File: src/rtl/mem_arbiter.sv
// Single-port RAM arbiter between instruction fetch and data access, with a bounded-starvation guard for fetch.
// Optional MEM_ARBITER_PERF_EN adds grant and conflict counters.
module mem_arbiter #(
  parameter int STARVE_MAX = 4
) (
  input  logic        CLK,
  input  logic        RST,
  input  logic        iREN,
  input  logic [31:0] iaddr,
  output logic [31:0] iload,
  output logic        iwait,
  input  logic        dREN,
  input  logic        dWEN,
  input  logic [31:0] daddr,
  input  logic [31:0] dstore,
  output logic [31:0] dload,
  output logic        dwait,
  output logic        ramREN,
  output logic        ramWEN,
  output logic [31:0] ramaddr,
  output logic [31:0] ramstore,
  input  logic [31:0] ramload,
  input  logic        ramready
`ifdef MEM_ARBITER_PERF_EN
  ,
  output logic [31:0] igrant_cnt,
  output logic [31:0] dgrant_cnt,
  output logic [31:0] conflict_cnt
`endif
);

  typedef enum logic [2:0] {IDLE, IACC, DACC, IDONE, DDONE} state_t;

  localparam logic [3:0] STARVE_LIM = 4'(STARVE_MAX);

  state_t      state, nextState;
  logic [3:0]  streak, nextStreak;
  logic        nextRamREN, nextRamWEN, nextIwait, nextDwait;
  logic [31:0] nextRamaddr, nextRamstore, nextIload, nextDload;
  logic        dReq, grantI, grantD;

  always_comb begin
    dReq   = dREN | dWEN;
    grantI = 1'b0;
    grantD = 1'b0;
    if (state == IDLE) begin
      if (iREN && (streak == STARVE_LIM)) grantI = 1'b1;
      else if (dReq)                      grantD = 1'b1;
      else if (iREN)                      grantI = 1'b1;
    end
  end

  // Outputs are computed one cycle ahead so every output comes straight from a flop.
  always_comb begin
    nextState    = state;
    nextStreak   = streak;
    nextRamREN   = ramREN;
    nextRamWEN   = ramWEN;
    nextRamaddr  = ramaddr;
    nextRamstore = ramstore;
    nextIload    = iload;
    nextDload    = dload;
    nextIwait    = 1'b1;
    nextDwait    = 1'b1;
    case (state)
      IDLE: begin
        if (grantI) begin
          nextState    = IACC;
          nextRamREN   = 1'b1;
          nextRamWEN   = 1'b0;
          nextRamaddr  = iaddr;
          nextRamstore = dstore;
          nextStreak   = 4'd0;
        end else if (grantD) begin
          nextState    = DACC;
          nextRamREN   = ~dWEN;
          nextRamWEN   = dWEN;
          nextRamaddr  = daddr;
          nextRamstore = dstore;
          if (!iREN)                    nextStreak = 4'd0;
          else if (streak < STARVE_LIM) nextStreak = streak + 4'd1;
        end
      end
      IACC, DACC: begin
        if (ramready) begin
          nextState    = (state == IACC) ? IDONE : DDONE;
          nextRamREN   = 1'b0;
          nextRamWEN   = 1'b0;
          nextRamaddr  = 32'd0;
          nextRamstore = 32'd0;
          if (state == IACC) begin
            nextIload = ramload;
            nextIwait = 1'b0;
          end else begin
            if (ramREN) nextDload = ramload;
            nextDwait = 1'b0;
          end
        end
      end
      IDONE, DDONE: nextState = IDLE;
      default:      nextState = IDLE;
    endcase
  end

  always_ff @(posedge CLK) begin
    if (RST) begin
      state    <= IDLE;
      streak   <= 4'd0;
      ramREN   <= 1'b0;
      ramWEN   <= 1'b0;
      ramaddr  <= 32'd0;
      ramstore <= 32'd0;
      iload    <= 32'd0;
      dload    <= 32'd0;
      iwait    <= 1'b1;
      dwait    <= 1'b1;
    end else begin
      state    <= nextState;
      streak   <= nextStreak;
      ramREN   <= nextRamREN;
      ramWEN   <= nextRamWEN;
      ramaddr  <= nextRamaddr;
      ramstore <= nextRamstore;
      iload    <= nextIload;
      dload    <= nextDload;
      iwait    <= nextIwait;
      dwait    <= nextDwait;
    end
  end

`ifdef MEM_ARBITER_PERF_EN
  always_ff @(posedge CLK) begin
    if (RST) begin
      igrant_cnt   <= 32'd0;
      dgrant_cnt   <= 32'd0;
      conflict_cnt <= 32'd0;
    end else begin
      if (grantI) igrant_cnt <= igrant_cnt + 32'd1;
      if (grantD) dgrant_cnt <= dgrant_cnt + 32'd1;
      if ((state == IDLE) && iREN && dReq) conflict_cnt <= conflict_cnt + 32'd1;
    end
  end
`endif

endmodule

File: config.mk
export PLATFORM = asap7
export DESIGN_NAME = mem_arbiter
export DESIGN_NICKNAME = d
export VERILOG_FILES = /design/src/rtl/mem_arbiter.sv
export SDC_FILE = /design/constraint.sdc
export NUM_CORES = 1
export LEC_CHECK = 0
export BUFFER_PORTS_ARGS = -buffer_cell BUFx2_ASAP7_75t_R
export CAP_MARGIN = 20
export CORE_MARGIN = 1
export CORE_UTILIZATION = 46
export CORNER = BC
export DETAILED_ROUTE_END_ITERATION = 12
export GPL_TIMING_DRIVEN = 0
export HOLD_SLACK_MARGIN = 2.0
export PLACE_DENSITY = 0.81
export SYNTH_ARGS = -nofsm -noshare
export SYNTH_HDL_FRONTEND = slang
export SYNTH_SLANG_ARGS = --single-unit
File: constraint.sdc
# times in ps, capacitances in fF
create_clock -name CLK -period 210 [get_ports CLK]
set_clock_uncertainty 5 [all_clocks]
set_input_delay 10.5 -clock CLK [delete_from_list [all_inputs] [get_ports CLK]]
set_output_delay 10.5 -clock CLK [all_outputs]
set_load 1 [all_outputs]
After elaboration in Yosys (flattened, before gate mapping)

Index checks and enable logic that the tools add are counted.

Register bits: 139
Logic and storage cells: 66
Input bits: 134
Output and inout port bits: 132

Bitwise operators: 5
Reductions and logical operators: 11
Add/sub/neg operators: 1
Equality and inequality tests: 6
Order comparisons: 1
Mux-type cells: 32

Operator list:

| cell                                                 | count |
|---|---|
| two-way mux 32 bit                                   | 5 |
| one-hot mux 32 bit (2 select lines)                  | 2 |
| two-way mux 4 bit                                    | 4 |
| two-way mux 1 bit                                    | 14 |
| two-way mux 3 bit                                    | 4 |
| AND reduction 3 bit                                  | 3 |
| one-hot mux 3 bit (2 select lines)                   | 1 |
| adder 4 x 1 -> 4 bit (second input constant)         | 1 |
| equality test 4 x 3 -> 1 bit (second input constant) | 1 |
| < comparator 4 x 3 -> 1 bit (second input constant)  | 1 |
| NOT 1 bit                                            | 4 |
| one-hot mux 1 bit (2 select lines)                   | 2 |
| AND reduction 4 bit                                  | 1 |
| nonzero test 2 bit                                   | 2 |
| equality test 3 x 1 -> 1 bit (second input constant) | 1 |
| equality test 3 x 2 -> 1 bit (second input constant) | 1 |
| logical NOT 3 bit                                    | 1 |
| != test 3 x 1 -> 1 bit (second input constant)       | 1 |
| != test 3 bit (second input constant)                | 1 |
| OR reduction 3 bit                                   | 1 |
| != test 2 bit (second input constant)                | 1 |
| AND reduction 2 bit                                  | 1 |
| OR reduction 2 bit                                   | 1 |
| logical AND 1 bit                                    | 1 |
| OR 1 bit                                             | 1 |

Depth between registers and ports, before layout

Gate-level depths: netlist of run 1.

Depth in word-level cells: 7
Gate-level depth with buffers: 8
Mapped depth without buffers: 5

Least setup slack after synthesis of run 1

Ideal clock, no wire load.

Path kind: reg2reg
Start point: register state[1]
End point: register ramstore[23]
Period minus slack after synthesis: 202.0 ps
Arrival: 182.0 ps
Library setup time: 15.1 ps
Slack: 8.0 ps
Path buffers: 2
Data required time: 189.9 ps
Stages on the path, launching flop included: 8
Path through: DFFHQNx1 -> XOR2x2 -> AND3x1 -> OR2x6 -> BUFx12f -> BUFx12f -> AND3x1 -> OA21x2

Cells in the longest elaborated chain, start to end: 4
Elaborated cells between the ends (all ways): 12
Classes of those cells: eq/ne: 4; mux: 4; reduce/logical: 4

RTL lines:

| item                                                                                 | RTL line | source |
|---|---|---|
| start, declared                                                                      | 36       | `state_t state, nextState;` |
| start signal, assigned                                                               | 118      | `state <= nextState;` |
| equality test 3 x 1 -> 1 bit (tied with other cells)                                 | 65       | `case (state)` |
| OR reduction 2 bit or two-way mux 1 bit (tied branches)                              | 65, 46   |  |
| != test 2 bit (no line) (tied with other cells)                                      | n/a      |  |
| AND reduction 3 bit (no line) or one-hot mux 32 bit (2 select lines) (tied branches) | n/a      |  |
| end signal, assigned                                                                 | 123      | `ramstore <= nextRamstore;` |
| end, declared                                                                        | 21       | `output logic [31:0] ramstore,` |

Parallel ways exist; a longest one is shown, timed or not.
A chain may end at the register's enable or synchronous reset.

Worst setup path in the final report of run 1

Start point: register streak[0]
End point: register ramaddr[30]

Cells in the longest elaborated chain, start to end: 6
Elaborated cells between the ends (all ways): 10
Classes of those cells: eq/ne: 2; mux: 6; reduce/logical: 2

RTL lines:

| item                                                                                 | RTL line | source |
|---|---|---|
| start, declared                                                                      | 37       | `logic [3:0] streak, nextStreak;` |
| start signal, assigned                                                               | 119      | `streak <= nextStreak;` |
| equality test 4 x 3 -> 1 bit *                                                       | 47       | `if (iREN && (streak == STARVE_LIM)) grantI = 1'b1;` |
| logical AND 1 bit *                                                                  | 47       |  |
| two-way mux 1 bit                                                                    | 47       |  |
| two-way mux 1 bit                                                                    | 46       | `if (state == IDLE) begin` |
| != test 3 bit (no line) or two-way mux 32 bit (tied branches)                        | n/a      |  |
| AND reduction 3 bit (no line) or one-hot mux 32 bit (2 select lines) (tied branches) | n/a      |  |
| end signal, assigned                                                                 | 122      | `ramaddr <= nextRamaddr;` |
| end, declared                                                                        | 20       | `output logic [31:0] ramaddr,` |

Every way passes the cells marked *; elsewhere a longest branch is shown, timed or not.

==> impl_metrics.yaml, run 1 <==
run_status:
  status: "finished with violations"
  violations: "setup timing"
detailed_routing:
  wl_per_cell_um: 2.28
  drtIter0Drc: 236
  viasPerCell: 6.74
  wl_um: 3520
  route.m4.wl_um: 424
  drc: 0
  ant_nets: 0
  firstDrtPassIters: 4
  vias: 10400
  m2_length_um: 1000
  wl_m3_um: 1800
sta:
  fin_crit_sh_pct: 101
  period_minus_slack_ps: 212
  setup_tns_ps: -7.44
  drv_slew: 0
  setup_ws_ps: -2.10
  holdWs_ps: 4.47
  fmax_mhz: 4710
  max-slew-margin-rel_pct: 85.3
  hold_viol_final: 0
  setup_viol: 4
  tightest_slew_ps: 47.0
grt:
  grt.total_usage_pct: 12.2
  grt_start_max_net_pins: 17
  overflow: 0
  grt_pass1_vias: 8264
  grt_pass1_wl_um: 3890
pwr:
  p_leak_nw: 95.4
  power.total_mw: 3.46
  power_density_mw_per_mm2: 22900
  ir_drop_uv: 9810
die:
  dieArea_um2: 252
  pin_count: 266
  initial_core_util_pct: 46.6
  std_cell_rows: 51
  die_x_um: 15.9
  fp.dieH_um: 15.9
  fp.coreArea_um2: 190
critical_path:
  crit_path_end_kind: "register"
  arrival_ps: 267
  crit_type: "register to register"
  crit_fanout: 6
  worstPathRequired_ps: 265
  cp-start-kind: "register"
clock_tree:
  numCtsBuffers: 17
  clock_path_buffers: 2
  clock-sinks: 139
  clk_latency_ps: 63
  cts_max_level: 4
  clkTransAtPathRegs_ps: 13
  cts_tree: "built"
  root_buffer: "BUFx4"
worst_hold_path:
  hold_class: "primary input to register"
synth:
  postSynthCellCount: 706
  yosysWarnings: 1
  ys_seq_elements: 139
  ys_types: 31
  synth_area_um2: 88.6
  seq_area_frac_synth_pct: 45.7
  syn_nets: 840
  syn_avg_cell_area_um2: 0.126
finish:
  areaGrowthSynthToFinish_pct: 69.9
  n_antenna_cell: 0
  num-nets-final: 1566
  layout_common_cells: "BUFx2, INVx1, DFFHQNx1, AND3x1"
  layout-drive-gt1-share_pct: 63.5
  final_common_cell: "BUFx2"
place:
  place.gp.congestion: 0.561
  port_buffers: 263
  dp_hpwl_um: 1620
  dpl_worst_slack_ps: -2.90
run:
  maxCapViolCount: 0
layer usage:
layer	up-vias	part of all wire [%]	global-route usage [%]
M7	-	0	0
M6	0	0	0
M5	0	8.4	5.46
M4	249	12	5.99
M3	1066	51	24.7
M2	5328	28	23.5
M1	3783	-	-
cells by family after synthesis:
group                     count (synthesis)  share of synthesized area, %
and+or+nand+nor                         189                          19.2
xor gates and xnor gates                  1                         0.181
DFF                                     139                          45.7
buffers and inverters                   200                          13.1
AOI/OAI and AO/OA                       177                          21.7
critical path, cell delays in order (launching register included):
cell and delay (ps):
DFFHQNx1 46, AND2x2 20, AO32x2 32, BUFx6f 18, BUFx3 17, AND3x1 15, AO21x1 18, BUFx2 14
AO32x1 22
synth_stat cells (all sizes together):
cell type | instances | share of area [%]
AO21 | 34 | 3.4
AO32 | 35 | 4.6
OAI21 | 2 | 0.26
AOI211 | 2 | 0.39
XOR2 | 1 | 0.18
INV | 144 | 7.1
OA211 | 66 | 8.7
NOR2 | 34 | 3.4
AND4 | 2 | 0.23
OA21 | 37 | 4.3
AND2 | 4 | 0.46
OAI22 | 1 | 0.16
AND5 | 1 | 0.13
AND3 | 69 | 6.9
NAND2 | 68 | 6.8
BUF | 56 | 6.0
OR4 | 1 | 0.12
DFFHQN | 139 | 46
OR2 | 4 | 0.49
OR5 | 1 | 0.13
OR3 | 5 | 0.51
state kept, by name, indices dropped and copies added, names as in the netlist:
name,flops
dload,32
dwait,1
iload,32
iwait,1
ramREN,1
ramWEN,1
ramaddr,32
ramstore,32
state,3
streak,4
path summary, 6_finish.rpt:
path | start | to | slack, ps | cells after the start
worst max register to register | streak[0]$_SDFFE_PP0P_ | ramaddr[30]$_SDFFE_PP0P_ | -2 | 8
worst max-delay path | streak[0]$_SDFFE_PP0P_ | ramaddr[30]$_SDFFE_PP0P_ | -2 | 8
worst min register to register | ramaddr[22]$_SDFFE_PP0P_ | ramaddr[22]$_SDFFE_PP0P_ | 40 | 2
worst min-delay path | dstore[8] | ramstore[8]$_SDFFE_PP0P_ | 4 | 6
cell type report:
class	instances	area [µm²]
buffer	56	5.77
clock buffer	25	5.57
clock inverter	7	0.904
fill	672	39.7
inverter	144	6.30
multi-input combinational	367	36.6
sequential	139	40.6
tap	102	2.97
timing repair buffer	707	51.9
power by group:
group,switching (mW),internal [mW]
logic,0.436,0.558
registers,0.0632,1.16
clock network,0.465,0.776
total,0.965,2.49
per-stage QoR:
| step | cell area (µm²) | utilization [%] | cells |
|---|---|---|---|
| 2_1_floorplan | 88.6 | - | 706 |
| 3_3_place_gp | 111 | 58.2 | 1071 |
| 3_5_place_dp | 111 | 58.2 | 1071 |
| 4_1_cts | 133 | 70.1 | 1325 |
| 5_1_grt | 151 | 79.1 | 1547 |
| 6_report | 151 | 79.1 | 1547 |
repair_timing:
action | 4_1_cts | 5_1_grt
endpoints found under the setup margin | 15 | 87
hold endpoints to repair | 139 | 66
cloned | 0 | 4
pin swaps | 0 | 4
setup buffers | 0 | 5
hold buffers | 222 | 213
resized for setup | 0 | 22
Note: power is estimated with default switching activity, not from simulation.
==> run 2, diff against run 1 <==
CORE_UTILIZATION = 50   (was 46)
PLACE_DENSITY = 0.83   (was 0.81)
clock period = 230 ps   (was 210 ps; I/O delays follow)
==> run 2 against run 1 <==
The flow now finishes without violations; first-iteration DRC count decreased by 3.0%; critical path type unchanged; clock power is 14% lower; clock-buffer cell count decreased by 1; setup slack gained 6.6 ps; via count shrank 3.8%; critical path depth down 1; sequential cell count stayed put.
==> impl_metrics.yaml, run 2 (same netlist as run 1, synthesis figures left out) <==
run_status:
  status: "completed"
critical_path:
  cp-start-kind: "register"
  worst-path-buf-inv: 2
  critical_path.top_delay_family: "simple AND/OR/NAND/NOR gates"
  crit_type: "register to register"
  worstPathRequired_ps: 278
  cpPeakStageDelay_ps: 54
  crit_fanout: 10
  r2r_cells: 7
  arrival_ps: 273
  cpMostUsedCell: "BUFx2"
  crit_slowest_cell: "DFFHQNx1"
  path_cells: "AND3x4, AND2x2, BUFx2, AND3x1, AO21x1, BUFx2, AO32x1"
  cp.depth: 7
  crit_path_end_kind: "register"
pwr:
  ir_drop_uv: 8730
  seq_power_share_pct: 36.4
  p_leak_nw: 92.4
  clkPwrFrac_pct: 35.1
  p_int_mw: 2.20
  switchingPower_uw: 855
  power.share.combinational_pct: 28.5
  switching_share_pct: 27.9
  power_density_mw_per_mm2: 21000
  power.total_mw: 3.06
clock_tree:
  cts_max_level: 4
  clock-sinks: 139
  clk_latency_ps: 61
  postCtsSetupBuffers: 0
  root_buffer: "BUFx4"
  clock_path_buffers: 2
  numCtsBuffers: 17
  clkTransAtPathRegs_ps: 12
  cts_tree: "built"
detailed_routing:
  wl_m3_um: 1650
  drtIter0Drc: 229
  wl_um: 3200
  firstDrtPassIters: 4
  viasPerCell: 6.70
  vias: 10000
  highest_layer: "M7"
  route.m4.wl_um: 419
  m2_length_um: 898
  ant_nets: 0
  drc: 0
  wl_per_cell_um: 2.14
finish:
  num-nets-final: 1520
  layout-drive-gt1-share_pct: 61.9
  n_antenna_cell: 0
  nFillCells: 615
  layout_common_cells: "BUFx2, INVx1, DFFHQNx1, AND3x1, NAND2x1"
  final_common_cell: "BUFx2"
  final_util_pct: 83.0
  stdcell_area_um2: 146
  stdcell_count: 1497
  areaGrowthSynthToFinish_pct: 64.6
sta:
  max-slew-margin-rel_pct: 82.9
  period_minus_slack_ps: 225
  tightest_slew_ps: 54.9
  setup_ws_ps: 4.53
  holdWs_ps: 3.78
  fmax_mhz: 4440
  drv_slew: 0
  hold_viol_final: 0
  fin_crit_sh_pct: 98.0
  setup_viol: 0
  setup_tns_ps: 0
run:
  maxCapViolCount: 0
place:
  dp.cells: 1067
  port_buffers: 263
  placed_cell_area_um2: 111
  dp_hpwl_um: 1600
  place.gp.congestion: 0.572
  dpl_worst_slack_ps: 16.6
grt:
  grt_start_max_net_pins: 17
  grt_pass1_wl_um: 3930
  overflow: 0
  grt_pass1_vias: 8536
  grt.total_usage_pct: 13.1
die:
  std_cell_rows: 49
  pin_count: 266
  initial_core_util_pct: 50.4
  fp.dieH_um: 15.3
  die_x_um: 15.3
  fp.coreArea_um2: 176
  dieArea_um2: 235
worst_hold_path:
  min_path_cells: 5
  hold_class: "primary input to register"
run 2: cell count changes in the layout (fill, tap and decap cells not counted), moves of 2 or more:
cell	before	now
BUFx2	735	701
BUFx12	3	1
DFFHQNx2	3	0
BUFx12f	7	4
DFFHQNx1	136	139
INVx5	2	4
BUFx3	15	8
run 2: final cells by class:
cell class              instances  area, µm²  area share, %
multi-input cells             367       36.5           25.0
clock inverters                 8      0.991          0.680
clock buffers                  24       5.18           3.55
plain buffers                  56       5.39           3.70
repair buffers                661       48.2           33.0
well taps                      98       2.86           1.96
inverters                     144       6.30           4.32
flip-flops and latches        139       40.5           27.8
run 2: power groups by stage:
stage | Combinational (mW) | Clock, mW | Sequential (mW)
after floorplan | 0.463 | 0 | 1.13
after global placement | 0.648 | 0 | 1.13
after detailed placement | 0.652 | 0 | 1.14
after CTS | 0.754 | 1.07 | 1.11
after global routing | 0.899 | 1.10 | 1.12
final | 0.873 | 1.07 | 1.11
run 2: routing by layer:
layer  GRT usage [%]  up-vias
M4              6.74      239
M6                 0        2
M2              25.3     5077
M5              5.85        2
M1                 -     3691
M7                 0        -
M3              26.6     1021
run 2: repair_timing:
action,CTS,global route
resized for setup,0,3
endpoints found under the hold margin,139,58
setup endpoints to repair,0,13
hold buffers,222,176
run 2: final timing paths:
path | start | end | slack, ps
setup / recovery | state[2]$_SDFFE_PP0P_ | ramaddr[5]$_SDFFE_PP0P_ | 5
setup reg to reg | state[2]$_SDFFE_PP0P_ | ramaddr[5]$_SDFFE_PP0P_ | 5
hold / removal | ramload[27] | dload[27]$_SDFFE_PP0P_ | 4
hold reg to reg | ramaddr[2]$_SDFFE_PP0P_ | ramaddr[2]$_SDFFE_PP0P_ | 40
run 2: worst reg2reg max path, stage delays in order (launching register included):
cell      delay, ps
DFFHQNx1         54
AND3x4           31
AND2x2           26
BUFx2            30
AND3x1           27
AO21x1           13
BUFx2            13
AO32x1           18
==> run 3, diff against run 2 <==
CORE_ASPECT_RATIO = 1.75   (was not set)
SETUP_SLACK_MARGIN = 50.0   (was not set)
==> run 3 against run 2 <==
Die area rose by 0.89%; fmax rose by 11%; largest cell class unchanged; critical path depth did not move.
==> impl_metrics.yaml, run 3 (same netlist as run 1, synthesis figures left out) <==
run_status:
  status: "completed"
grt:
  overflow: 0
  grt_start_max_net_pins: 17
  grt_pass1_wl_um: 4440
  grt.total_usage_pct: 14.8
  grt_pass1_vias: 8745
detailed_routing:
  drtIter0Drc: 149
  wl_per_cell_um: 2.24
  firstDrtPassIters: 4
  wl_um: 3490
  viasPerCell: 6.63
  ant_nets: 0
  drc: 0
  vias: 10300
die:
  std_cell_rows: 64
  fp.dieH_um: 19.6
  fp.coreArea_um2: 173
  initial_core_util_pct: 51.4
  dieArea_um2: 237
  pin_count: 266
  die_x_um: 12.1
clock_tree:
  clk_latency_ps: 64
  cts_tree: "built"
  root_buffer: "BUFx4"
  clkTransAtPathRegs_ps: 11
  clock-sinks: 139
  cts_max_level: 4
  numCtsBuffers: 17
  clock_path_buffers: 2
worst_hold_path:
  hold_class: "primary input to register"
  min_from: "dstore[4]"
sta:
  hold_viol_final: 0
  fin_crit_sh_pct: 88.2
  setup_ws_ps: 27.2
  max-slew-margin-rel_pct: 84.9
  fmax_mhz: 4930
  setup_viol: 0
  period_minus_slack_ps: 203
  drv_slew: 0
  grt_setup_unrepaired: "yes"
  tightest_slew_ps: 48.3
  setup_tns_ps: 0
place:
  dpl_worst_slack_ps: 19.9
  dp_hpwl_um: 1730
  place.gp.congestion: 0.552
  port_buffers: 263
  placed_cell_area_um2: 112
finish:
  layout-drive-gt1-share_pct: 63.1
  areaGrowthSynthToFinish_pct: 72.4
  layout_common_cells: "BUFx2, INVx1, DFFHQNx1, AND3x1, NAND2x1"
  final_util_pct: 88.5
  n_antenna_cell: 0
  stdcell_area_um2: 153
  num-nets-final: 1554
  final_common_cell: "BUFx2"
critical_path:
  worstPathRequired_ps: 277
  crit_path_end_kind: "register"
  crit_type: "register to register"
  crit_fanout: 9
  rr_startpoint: "state[1]$_SDFFE_PP0P_"
  cp-start-kind: "register"
  cp-startpoint: "state[1]$_SDFFE_PP0P_"
  arrival_ps: 249
run:
  maxCapViolCount: 0
pwr:
  p_leak_nw: 101
  ir_drop_uv: 11100
  power_density_mw_per_mm2: 20400
-- run 3: cell count changes in the layout (fill, tap and decap cells not counted), sizes merged --
cell,before,now
NAND2,68,69
BUF,741,776
INV,151,148
-- run 3: cell type report --
| class | instances | area [µm²] |
|---|---|---|
| fillers | 524 | 19.8 |
| clock buffers | 26 | 5.48 |
| inverters | 144 | 6.30 |
| multi-input cells | 368 | 36.8 |
| well taps | 128 | 3.73 |
| clock inverters | 5 | 0.642 |
| flip-flops and latches | 139 | 40.6 |
| repair buffers | 694 | 52.0 |
| plain buffers | 56 | 7.33 |
-- run 3: critical path: stages, from the launching register on --
cell and delay [ps]:
DFFHQNx2 47, BUFx6f 17, AND3x4 21, AND2x4 14, OR2x6 21, NOR2x2 21, BUFx2 24, AO32x1 20
-- run 3: per-stage QoR --
| step | power, mW | cells | hold WS [ps] |
|---|---|---|---|
| after floorplan | 1.60 | 706 | 11.7 |
| after global placement | 1.80 | 1097 | 26.3 |
| after detailed placement | 1.80 | 1097 | 26.4 |
| after CTS | 2.99 | 1384 | -26.6 |
| after global routing | 3.16 | 1560 | 3.20 |
| final | 3.12 | 1560 | 3.75 |
-- run 3: per-layer routing --
| layer | wire length [µm] | GRT usage [%] |
|---|---|---|
| M7 | 0 | 0 |
| M6 | 0 | 0 |
| M5 | 283 | 6.83 |
| M4 | 365 | 4.75 |
| M3 | 1890 | 34.8 |
| M2 | 953 | 24.8 |
-- run 3: path summary, 6_finish.rpt --
kind                                                  to  slack (ps)  cells after the start
worst min-delay path            ramstore[4]$_SDFFE_PP0P_           4                      6
worst max-delay path            ramaddr[23]$_SDFFE_PP0P_          27                      7
worst min register to register   ramaddr[7]$_SDFFE_PP0P_          38                      2
worst max register to register  ramaddr[23]$_SDFFE_PP0P_          27                      7
-- run 3: repair_timing --
action | 4_1_cts | 5_1_grt
setup buffers | 14 | 3
endpoints found under the hold margin | 139 | 78
hold buffers | 231 | 171
setup endpoints to repair | 118 | 134
pin swaps | 26 | 26
resized for setup | 46 | 19
gates cloned | 11 | 2
-- run 3: power breakdown --
part           total [mW]  internal [mW]  switching, mW
registers            1.11           1.06         0.0546
clock network        1.07          0.682          0.392
logic               0.930          0.521          0.408
